File: config.mk
export PLATFORM = asap7
export DESIGN_NAME = a2d_scan_seq
export DESIGN_NICKNAME = d
export VERILOG_FILES = /design/src/rtl/a2d_pkg.sv /design/src/rtl/a2d_avg_acc.sv /design/src/rtl/a2d_scan_seq.sv
export SDC_FILE = /design/constraint.sdc
export NUM_CORES = 1
export LEC_CHECK = 0
export BUFFER_PORTS_ARGS = -buffer_cell BUFx2_ASAP7_75t_R
export CORE_ASPECT_RATIO = 0.5
export CORE_MARGIN = 1.2
export CORE_UTILIZATION = 40
export CORNER = TC
export DETAILED_ROUTE_END_ITERATION = 8
export GPL_ROUTABILITY_DRIVEN = 0
export HOLD_SLACK_MARGIN = 6.0
export PLACE_DENSITY = 0.66
export SETUP_SLACK_MARGIN = 30.0
export SYNTH_ARGS = -nofsm -noshare
export SYNTH_HDL_FRONTEND = slang
export SYNTH_SLANG_ARGS = --single-unit
File: constraint.sdc
# times in ps, capacitances in fF
create_clock -name clk -period 730 [get_ports clk]
set_clock_uncertainty 10 [all_clocks]
set_input_delay 0 -clock clk [delete_from_list [all_inputs] [get_ports clk]]
set_output_delay 0 -clock clk [all_outputs]
set_load 3 [all_outputs]
File: src/rtl/a2d_pkg.sv
// Shared types and widths for the A2D channel scanner.
package a2d_pkg;

    localparam int A2D_RES_W = 12;
    localparam int CHNL_W    = 3;

    typedef enum logic [2:0] {
        IDLE,
        START,
        WAIT,
        STORE,
        GAP
    } scan_state_t;

    // Accumulator is wide enough to hold 2^avg_log2 full-scale samples.
    function automatic int acc_w(input int avg_log2);
        return A2D_RES_W + avg_log2;
    endfunction

endpackage

File: src/rtl/a2d_avg_acc.sv
// Per-channel sample accumulator: sums 2^AVG_LOG2 results, exposes the
// truncated average and flags the final sample of the group.
module a2d_avg_acc
    import a2d_pkg::*;
#(
    parameter int AVG_LOG2 = 2
) (
    input  logic                 clk,
    input  logic                 rst,
    input  logic                 clr,
    input  logic                 add,
    input  logic [A2D_RES_W-1:0] din,
    output logic                 last,
    output logic [A2D_RES_W-1:0] avg
);

    localparam int         ACC_W    = acc_w(AVG_LOG2);
    localparam logic [4:0] CNT_LAST = 5'((1 << AVG_LOG2) - 1);

    logic [ACC_W-1:0] acc;
    logic [4:0]       smpl_cnt;

    always_ff @(posedge clk) begin
        if (rst || clr) begin
            acc      <= '0;
            smpl_cnt <= '0;
        end else if (add) begin
            acc <= acc + ACC_W'(din);
            // The last sample leaves the count at terminal; STORE clears it.
            if (!last)
                smpl_cnt <= smpl_cnt + 5'd1;
        end
    end

    assign last = (smpl_cnt == CNT_LAST);
    assign avg  = acc[AVG_LOG2 +: A2D_RES_W];

endmodule

File: src/rtl/a2d_scan_seq.sv
// Round-robin A2D channel scanner: issues conversions, averages per channel,
// keeps a result register file and flags lost conversions.
module a2d_scan_seq
    import a2d_pkg::*;
#(
    parameter int NUM_CHNL = 8,
    parameter int AVG_LOG2 = 2,
    parameter int SCAN_GAP = 1000,
    parameter int TIMEOUT  = 4096
) (
    input  logic                 clk,
    input  logic                 rst,
    input  logic                 en,
    output logic                 strt_cnv,
    output logic [CHNL_W-1:0]    chnnl,
    input  logic                 cnv_cmplt,
    input  logic [A2D_RES_W-1:0] res,
    input  logic [CHNL_W-1:0]    rd_chnl,
    output logic [A2D_RES_W-1:0] rd_data,
    output logic                 smpl_vld,
    output logic [CHNL_W-1:0]    smpl_chnl,
    output logic [A2D_RES_W-1:0] smpl_data,
    output logic                 scan_done,
    output logic                 timeout_err,
    input  logic                 clr_err
);

    localparam int TMR_W = $clog2(TIMEOUT + 1);
    localparam int GAP_W = $clog2(SCAN_GAP + 1);

    scan_state_t state, nxt_state;

    logic [CHNL_W-1:0]                      chnl_idx;
    logic [TMR_W-1:0]                       timer;
    logic [GAP_W-1:0]                       gap_cnt;
    logic                                   cmplt_q;
    logic [2**CHNL_W-1:0][A2D_RES_W-1:0]    result;
    logic [A2D_RES_W-1:0]                   avg;

    logic cmplt_rise, tmo, last_chnl, gap_done, smpl_last;
    logic acc_add, acc_clr, do_store, advance;

    assign cmplt_rise = (state == WAIT) && cnv_cmplt && !cmplt_q;
    // A completion landing on the final timer cycle still counts.
    assign tmo        = (state == WAIT) && !cmplt_rise && (timer == TMR_W'(TIMEOUT - 1));
    assign last_chnl  = (chnl_idx == CHNL_W'(NUM_CHNL - 1));
    assign gap_done   = (state == GAP) && (gap_cnt == GAP_W'(SCAN_GAP - 1));

    a2d_avg_acc #(
        .AVG_LOG2 (AVG_LOG2)
    ) u_acc (
        .clk  (clk),
        .rst  (rst),
        .clr  (acc_clr),
        .add  (acc_add),
        .din  (res),
        .last (smpl_last),
        .avg  (avg)
    );

    always_ff @(posedge clk) begin
        if (rst)
            state <= IDLE;
        else
            state <= nxt_state;
    end

    always_comb begin
        nxt_state = state;
        case (state)
            IDLE:  if (en) nxt_state = START;
            START: nxt_state = WAIT;
            WAIT: begin
                if (cmplt_rise)
                    nxt_state = smpl_last ? STORE : START;
                else if (tmo)
                    nxt_state = last_chnl ? GAP : START;
            end
            STORE: nxt_state = last_chnl ? GAP : START;
            GAP:   if (gap_done) nxt_state = en ? START : IDLE;
            default: nxt_state = IDLE;
        endcase
    end

    always_comb begin
        strt_cnv = (state == START);
        acc_add  = cmplt_rise;
        do_store = (state == STORE);
        advance  = (state == STORE) || tmo;
        acc_clr  = ((state == IDLE) && en) || (gap_done && en) || (state == STORE) || tmo;
    end

    always_ff @(posedge clk) begin
        if (rst) begin
            chnl_idx    <= '0;
            timer       <= '0;
            gap_cnt     <= '0;
            cmplt_q     <= 1'b0;
            result      <= '0;
            smpl_vld    <= 1'b0;
            smpl_chnl   <= '0;
            smpl_data   <= '0;
            scan_done   <= 1'b0;
            timeout_err <= 1'b0;
        end else begin
            cmplt_q   <= cnv_cmplt;
            smpl_vld  <= do_store;
            // Lands in the first GAP cycle, whether the last channel stored or timed out.
            scan_done <= advance && last_chnl;
            timer     <= (state == WAIT) ? timer + TMR_W'(1) : '0;
            gap_cnt   <= (state == GAP) ? gap_cnt + GAP_W'(1) : '0;

            if ((nxt_state == START) && ((state == IDLE) || (state == GAP)))
                chnl_idx <= '0;
            else if (advance && !last_chnl)
                chnl_idx <= chnl_idx + CHNL_W'(1);

            if (do_store) begin
                result[chnl_idx] <= avg;
                smpl_chnl        <= chnl_idx;
                smpl_data        <= avg;
            end

            if (tmo)
                timeout_err <= 1'b1;
            else if (clr_err)
                timeout_err <= 1'b0;
        end
    end

    // chnl_idx only changes on entry to START, so it doubles as the held channel.
    assign chnnl   = chnl_idx;
    assign rd_data = (int'(rd_chnl) < NUM_CHNL) ? result[rd_chnl] : '0;

endmodule
==> results of run 1 <==
area by class of cell:
class	count	area, um2
Clock buffer	22	7.26
Multi-Input combinational cell	607	62.8
Timing Repair Buffer	103	7.54
Clock inverter	10	1.94
Sequential cell	163	47.5
Inverter	95	4.17
Fill cell	1373	157
Tap cell	88	2.57
synth_stat cells, drive strengths merged:
library cell,n
NOR2,12
AO32,1
AO31,1
AO22,3
OR2,25
AOI211,3
INV,95
AND3,31
BUF,79
AOI22,2
OR4,8
XNOR2,12
OR5,2
MAJ,5
OA211,159
AND2,30
NOR3,1
NAND2,165
OA22,1
OA221,1
AND4,5
OA31,3
OR3,54
AO211,1
AO21,19
OA21,18
OAI21,29
XOR2,10
FA,2
AOI21,4
DFFHQN,163
worst paths after layout:
check	from	endpoint	slack, ps	cells after the start
max	state[2]	result[65]	278	5
min	res[11]	u_acc.acc[11]	9	6
max reg2reg	state[2]	result[65]	278	5
min reg2reg	timer[4]	timer[4]	56	2
registers in the layout, indices dropped and copies added (netlist names), 3 cells and up:
signal	flops
u_acc.acc	14
result	96
state	3
u_acc.smpl_cnt	5
gap_cnt	10
chnnl	3
smpl_data	12
timer	13
smpl_chnl	3
cell families (layout without fill, tap and decap cells):
family | count (synthesis) | count (layout) | share of synthesized area, %
AND/OR/NAND/NOR | 333 | 333 | 24.5
AO/OA/AOI/OAI | 245 | 245 | 23.9
buffers and inverters | 174 | 230 | 8.31
flip-flops | 163 | 163 | 39.5
XOR/XNOR | 22 | 22 | 2.93
adder cells (fa/ha/maj) | 7 | 7 | 0.884
metal layers:
| metal | wire length, um | share of wire (%) |
|---|---|---|
| M2 | 977 | 40 |
| M5 | 69 | 2.8 |
| M4 | 160 | 6.6 |
| M7 | 0 | 0 |
| M3 | 1220 | 50 |
| M6 | 0 | 0 |
critical path, stage by stage, from the launching register on:
cell and delay [ps]:
DFFHQNx1 72, INVx1 31, OR3x1 110, OR4x1 127, NAND2x1 35, OA211x2 32
through the flow:
step | cell area [um2] | util [%] | total power [mW] | hold WS [ps] | instances
2_1_floorplan | 120 | - | 0.319 | -3.95 | 944
3_3_place_gp | 121 | 41.7 | 0.327 | 15.5 | 1008
3_5_place_dp | 121 | 41.7 | 0.327 | 16.2 | 1008
4_1_cts | 134 | 46.1 | 0.679 | 6.45 | 1088
5_1_grt | 134 | 46.1 | 0.689 | 7.60 | 1088
6_report | 134 | 46.1 | 0.676 | 8.65 | 1088
power groups by stage:
stage	Sequential [mW]	Combinational, mW	Clock [mW]
floorplan	0.280	0.0391	0
global placement	0.280	0.0468	0
detailed placement	0.280	0.0470	0
CTS	0.272	0.0511	0.355
global route	0.272	0.0534	0.364
finish	0.272	0.0510	0.353
==> metrics.cfg, run 1 <==
[pwr]
switchingPower_uw = 159
clkPwrFrac_pct = 52.2
sw_frac_of_total_pct = 23.5
p_seq_share_pct = 40.3
peakVddDrop_v = 0.00194
p_comb_share_pct = 7.5
powerDensity_nw_per_um2 = 5050
p_leak_nw = 132
p_int_uw = 517

[detailed_routing]
ant_nets = 0
drc = 0
routedWlPerCell_um = 2.23
dr_total_vias = 8336
dr.pass1.iters = 4
routed_wirelength_um = 2420
drtIter0Drc = 251
drt-vias-per-instance = 7.66

[floorplan]
die-area_um2 = 395
ioPinCount = 54
start_util_pct = 41.4
rows = 44
coreArea_um2 = 291
chipHeight_um = 14.7
die_w_um = 26.9

[sta]
fin_crit_sh_pct = 62.0
max_freq_mhz = 2210
fin_crit_ps = 452
hold_viol = 0
setup_slack_ps = 278
setup_tns_ps = 0
worstMarginPinSlew_ps = 251
rsz0062_at_grt = false
drv_slew = 0
setup_viol = 0
relSlewSlack_pct = 21.5

[run_status]
status = completed

[global_routing]
first_global_vias = 7570
grt_pass1_wl_um = 3790
busiest_layer = M2
grt_max_degree = 117
grt_usage_pct = 7.47
grt-ovfl-total = 0
grt_util_m4_pct = 1.68
grtUsagem3_pct = 15.4
grtUsagem2_pct = 16.9

[clock_network]
ctsLongestPathBuffers = 2
clockRootBuffer = BUFx8
cts_made_buffers = 17
cts_sinks = 163
cts_setup_buffers = 0
cts_resized = 0
hold_buffers = 48
worstSkewPairLatency_ps = 80
cts_tree = built
htreeDepth = 4
clk_pin_slew_worst_paths_ps = 16

[layout]
drive_above_1_share_pct = 40.3
n_antenna_cell = 0
syn_to_final_growth_pct = 11.2
layout_common_cells = NAND2x1, DFFHQNx1, OA211x2
nNetsFinal = 1009
final_common_cell = NAND2x1

[synthesis]
synth_area_leader_cell = DFFHQNx1
yosysUniqueCellTypes = 34
syn_nets = 966
synthTopCellsByArea = DFFHQNx1, OA211x2, NAND2x1, BUFx2, OR3x1
seq_area_frac_synth_pct = 39.5
ys_ff_latch = 163
avgSynthCellArea_um2 = 0.127
synthCells = 944
yosys_warnings = 1
synth_top_cell_area_share_pct = 39.5
netlist_area_um2 = 120

[setup_path]
worstSetupEndpointType = flop
crit_arrival_ps = 504
cp-start-kind = flop
crit_type = reg -> reg
critPathRequiredTime_ps = 782
crit_fanout = 28

[hold_path]
hp-class = in -> reg

[place]
dpl.hpwl_um = 1540
pre_cts_slack_ps = 292
portBuffers = 53

[flow_run]
drv_cap = 0

(Power assumes the default switching activity.)
==> run 2: changes to the inputs <==
ABC_AREA = 1   (was default)
PLACE_DENSITY = 0.68   (was 0.66)
clock period = 370 ps   (was 730 ps; I/O delays follow)
==> metrics.cfg, run 2 <==
[layout]
seqCellArea_um2 = 47.5
fill_cells = 1468
layout_common_cells = INVx1, DFFHQNx1, NAND2x1
drive_above_1_share_pct = 30.3
multi_input_area_um2 = 65.1
top_regs = result (96), u_acc.acc (14), timer (13)
final_area_um2 = 142
final_common_cell = INVx1
largest_reg_flops = 96
syn_to_final_growth_pct = 12.3
regMostFlops = result
nNetsFinal = 1164
n_antenna_cell = 0

[sta]
max_freq_mhz = 3070
fin_crit_ps = 326
relSlewSlack_pct = 54.1
setup_viol = 0
setup_tns_ps = 0
setup_slack_ps = 44.1
hold_slack_ps = 5.07
rsz0062_at_grt = false
hold_viol = 0
drv_slew = 0
fin_crit_sh_pct = 88.1
worstMarginPinSlew_ps = 147

[synthesis]
synthCells = 1060
yosys_warnings = 1
synth_top_cells_by_count = INVx1, DFFHQNx1, NAND2x1
synth_area_leader_cell = DFFHQNx1
ys_ff_latch = 163
async_flop_share_pct = 0
synth_most_common_cell = INVx1
syn_nets = 1082
synthTopCellsByArea = DFFHQNx1, NAND2x1, AO21x1, OA211x2, INVx1
yosysUniqueCellTypes = 31
synth_ff_type = DFFHQNx1
synth-compound-area-share_pct = 27.8
synth_top_cell_area_share_pct = 37.7
avgSynthCellArea_um2 = 0.119
synthSimpleGateAreaFrac_pct = 20.2
synthXorXnorAreaFrac_pct = 3.31
synth-adder-area-share_pct = 0.324
seq_area_frac_synth_pct = 37.7
netlist_area_um2 = 126
synth_comb_area_leader = compound AO/OA/AOI/OAI gates

[global_routing]
grt_pass1_wl_um = 4040
grt_max_degree = 68
grtUsagem2_pct = 17.0
grt_usage_pct = 7.44
grt-ovfl-total = 0
first_global_vias = 8312
busiest_layer = M2
grtUsagem3_pct = 15.5
grt_util_m4_pct = 1.38

[setup_path]
reg2reg_slack_ps = 44
crit_arrival_ps = 388
cpPeakStageDelay_ps = 68
r2r_start = timer[0]
startpoint = timer[0]
cp-start-kind = flop
crit_fanout = 10
critPathRequiredTime_ps = 432
worstSetupEndpointType = flop
cp_cell_sequence = OR4x2 -> NOR2x2 -> NAND2x1 -> OAI21x1 -> NOR2x2 -> NAND2x1 -> AOI21x1 -> BUFx2
crit_type = reg -> reg
crit_slowest_cell = DFFHQNx1

[detailed_routing]
drtIter0Drc = 252
drt-vias-per-instance = 7.09
dr_total_vias = 8830
dr.pass1.iters = 4
routedWlPerCell_um = 2.00
drc = 0
routed_wirelength_um = 2500
ant_nets = 0

[floorplan]
die_w_um = 27.5
ioPinCount = 54
coreArea_um2 = 304
chipHeight_um = 15.0
rows = 45
die-area_um2 = 412
start_util_pct = 41.4

[pwr]
p_leak_nw = 139
p_total_mw = 1.33
peakVddDrop_v = 0.00357
powerDensity_nw_per_um2 = 9410

[clock_network]
ctsLongestPathBuffers = 2
cts_tree = built
cts_resized = 0
clockRootBuffer = BUFx8
cts_made_buffers = 17
cts_sinks = 163
htreeDepth = 4
clk_pin_slew_worst_paths_ps = 14
worstSkewPairLatency_ps = 79

[place]
pre_cts_slack_ps = 47.3
portBuffers = 53
dpl.hpwl_um = 1680
dpl-instance-area_um2 = 130

[run_status]
status = completed

[hold_path]
hp-class = in -> reg
hp-start = en

[flow_run]
drv_cap = 0

==> run 2: cell types whose count changed after synthesis, sizes merged, moves of 23 or more <==
cell   previous run  this run
AO21             19       140
AOI21             4        41
INV              95       175
NOR2             12        56
OA21             18        41
OA211           159        85
OR2              25         2
OR3              54         4
==> run 2: timing repair <==
action,4_1_cts,5_1_grt
setup endpoints to repair,0,2
hold endpoints to repair,38,0
hold buffers,52,0
setup buffers,0,4
==> run 2: kinds of logic after synthesis <==
group | count (synthesis)
simple gates | 282
xor+xnor | 26
buf+inv | 249
fa+ha+maj | 2
compound gates | 338
flops | 163
==> run 2: worst paths after layout <==
| path | end | cells past startpoint |
|---|---|---|
| min | chnnl[2] | 7 |
| max | u_acc.acc[10] | 8 |
| min reg2reg | result[93] | 1 |
| max reg2reg | u_acc.acc[10] | 8 |
==> run 2: layer usage <==
metal | vias to the layer above | wire, um
M7 | - | 0
M5 | 0 | 63
M6 | 0 | 0
M4 | 70 | 187
M1 | 3589 | -
M2 | 4768 | 1000
M3 | 403 | 1240
==> run 2: critical path: cells and delay by family (launching register included) <==
family          cells  cell delay [ps]
buf+inv             1               20
simple gates        5              167
flops               1               68
compound gates      2               50
==> run 2: report_power, final <==
part	switching [mW]	leakage, nW	internal, mW
Clock	0.235	12.4	0.436
Sequential	0.00377	35.7	0.534
Combinational	0.0710	91.3	0.0543
Total	0.309	139	1.02
==> run 2: final cells by class <==
cell class | instances | area share [%]
tap | 90 | 1.85
timing repair buffer | 137 | 7.46
clock inverter | 6 | 0.391
clock buffer | 26 | 5.29
inverter | 175 | 5.50
sequential | 163 | 33.5
multi-input combinational | 648 | 46.0
==> run 2: per-stage QoR <==
step | std cells | utilization [%]
after floorplan | 1060 | -
after global placement | 1157 | 42.5
after detailed placement | 1157 | 42.5
after CTS | 1241 | 46.4
after global routing | 1245 | 46.5
final | 1245 | 46.5
==> run 3: changes to the inputs <==
ABC_AREA = 0   (was 1)
PLACE_DENSITY = 0.69   (was 0.68)
==> metrics.cfg, run 3 (same netlist as run 1, synthesis figures left out) <==
[layout]
fill_cells = 1366
regMostFlops = result
drive_above_1_share_pct = 43.1
n_antenna_cell = 0
final_area_um2 = 136
nNetsFinal = 1055
top_regs = result (96), u_acc.acc (14), timer (13)
multi_input_area_um2 = 63.0
layout_common_cells = NAND2x1, DFFHQNx1, OA211x2
syn_to_final_growth_pct = 13.4
seqCellArea_um2 = 47.5
fin_util_pct = 46.9
final_common_cell = NAND2x1
largest_reg_flops = 96

[pwr]
p_int_uw = 988
powerDensity_nw_per_um2 = 9320
switchingPower_uw = 284
peakVddDrop_v = 0.00339
clkPwrFrac_pct = 49.4
p_leak_nw = 140
p_seq_share_pct = 42.3
p_comb_share_pct = 8.3
sw_frac_of_total_pct = 22.3
p_total_mw = 1.27

[setup_path]
crit_fanout = 3
startpoint = u_acc.acc[0]
cp_top_family = compound AO/OA/AOI/OAI gates
critPathRequiredTime_ps = 432
worstSetupEndpointType = flop
crit_top_cell = INVx1
r2r_start = u_acc.acc[0]
crit_arrival_ps = 450
crit_type = reg -> reg
cp-start-kind = flop
timing.critical_path.buf_inv = 4
crit_slowest_cell = DFFHQNx1
cp_cell_sequence = INVx1 -> AND2x2 -> FAx1 -> INVx1 -> FAx1 -> INVx1 -> OA211x2 -> OA31x2 -> BUFx3 -> OAI21x1 -> AND3x1 -> XNOR2x2 -> AND2x2
cpPeakStageDelay_ps = 54

[sta]
hold_viol = 0
rsz0062_at_grt = true
max_freq_mhz = 2570
setup_viol = 3
setup_slack_ps = -18.5
worstMarginPinSlew_ps = 181
fin_crit_ps = 389
fin_crit_sh_pct = 105
relSlewSlack_pct = 43.3
drv_slew = 0
setup_tns_ps = -36.3

[place]
portBuffers = 53
dpl.hpwl_um = 1580
dpl-instance-area_um2 = 125
pre_cts_slack_ps = -21.1

[detailed_routing]
drc = 0
drt-vias-per-instance = 7.62
drtIter0Drc = 233
dr_total_vias = 8635
routedWlPerCell_um = 2.18
ant_nets = 0
dr.pass1.iters = 4
routed_wirelength_um = 2470

[run_status]
violations = negative setup slack
status = finished, violations left

[global_routing]
grt_usage_pct = 7.62
grt_max_degree = 79
first_global_vias = 7925
grt_pass1_wl_um = 3880
grt-ovfl-total = 0

[floorplan]
rows = 44
coreArea_um2 = 291
ioPinCount = 54
die-area_um2 = 395
chipHeight_um = 14.7
die_w_um = 26.9
start_util_pct = 41.4

[clock_network]
worstSkewPairLatency_ps = 80
clk_pin_slew_worst_paths_ps = 12
htreeDepth = 4
cts_sinks = 163
cts_tree = built
clockRootBuffer = BUFx8
ctsLongestPathBuffers = 2
cts_made_buffers = 17

[hold_path]
hp-class = in -> reg
hp-start = res[8]

[flow_run]
drv_cap = 0

-- run 3: power by group through the flow --
stage               registers, mW  clock network [mW]  logic, mW
floorplan                   0.552                   0     0.0771
global placement            0.552                   0     0.0957
detailed placement          0.552                   0     0.0963
CTS                         0.538               0.631      0.106
global route                0.538               0.648      0.111
finish                      0.538               0.628      0.106
-- run 3: metal layers --
layer / global-route usage [%] / vias to the layer above / routed length (um)
M7: 0 / - / 0
M6: 0 / 0 / 0
M5: 2.27 / 0 / 71
M4: 1.60 / 79 / 175
M3: 16.3 / 414 / 1280
M2: 16.7 / 4752 / 944
M1: - / 3390 / -
-- run 3: stage by stage --
stage          instances  hold slack, ps
2_1_floorplan        944           -3.95
3_3_place_gp        1044            14.6
3_5_place_dp        1044            15.8
4_1_cts             1125            6.10
5_1_grt             1133            8.11
6_report            1133            9.26
-- run 3: cell type report --
type | instances | area share (%)
clock inverters | 4 | 0.278
inverters | 95 | 3.06
flip-flops and latches | 163 | 34.8
repair buffers | 148 | 8.61
clock buffers | 27 | 5.18
well taps | 88 | 1.88
multi-input cells | 608 | 46.2
-- run 3: path summary, 6_finish.rpt --
check,end,slack [ps],cells past startpoint
setup / recovery,u_acc.acc[9],-19,13
hold / removal,u_acc.acc[8],9,6
setup reg to reg,u_acc.acc[9],-19,13
hold reg to reg,timer[4],56,2
-- run 3: timing repair --
action / 4_1_cts / 5_1_grt
hold buffers: 46 / 0
hold endpoints to repair: 46 / 0
resized for setup: 1 / 2
gates cloned: 1 / 0
setup buffers: 3 / 8
setup endpoints to repair: 14 / 16
pin swaps: 14 / 9
-- run 3: worst register-to-register path: cells and delay by family (launching register included) --
kind,cells,stage delay [ps]
AO/OA/AOI/OAI,3,84
flip-flops,1,54
XOR/XNOR,1,35
adder cells (fa/ha/maj),2,56
buffers and inverters,4,75
AND/OR/NAND/NOR,3,68
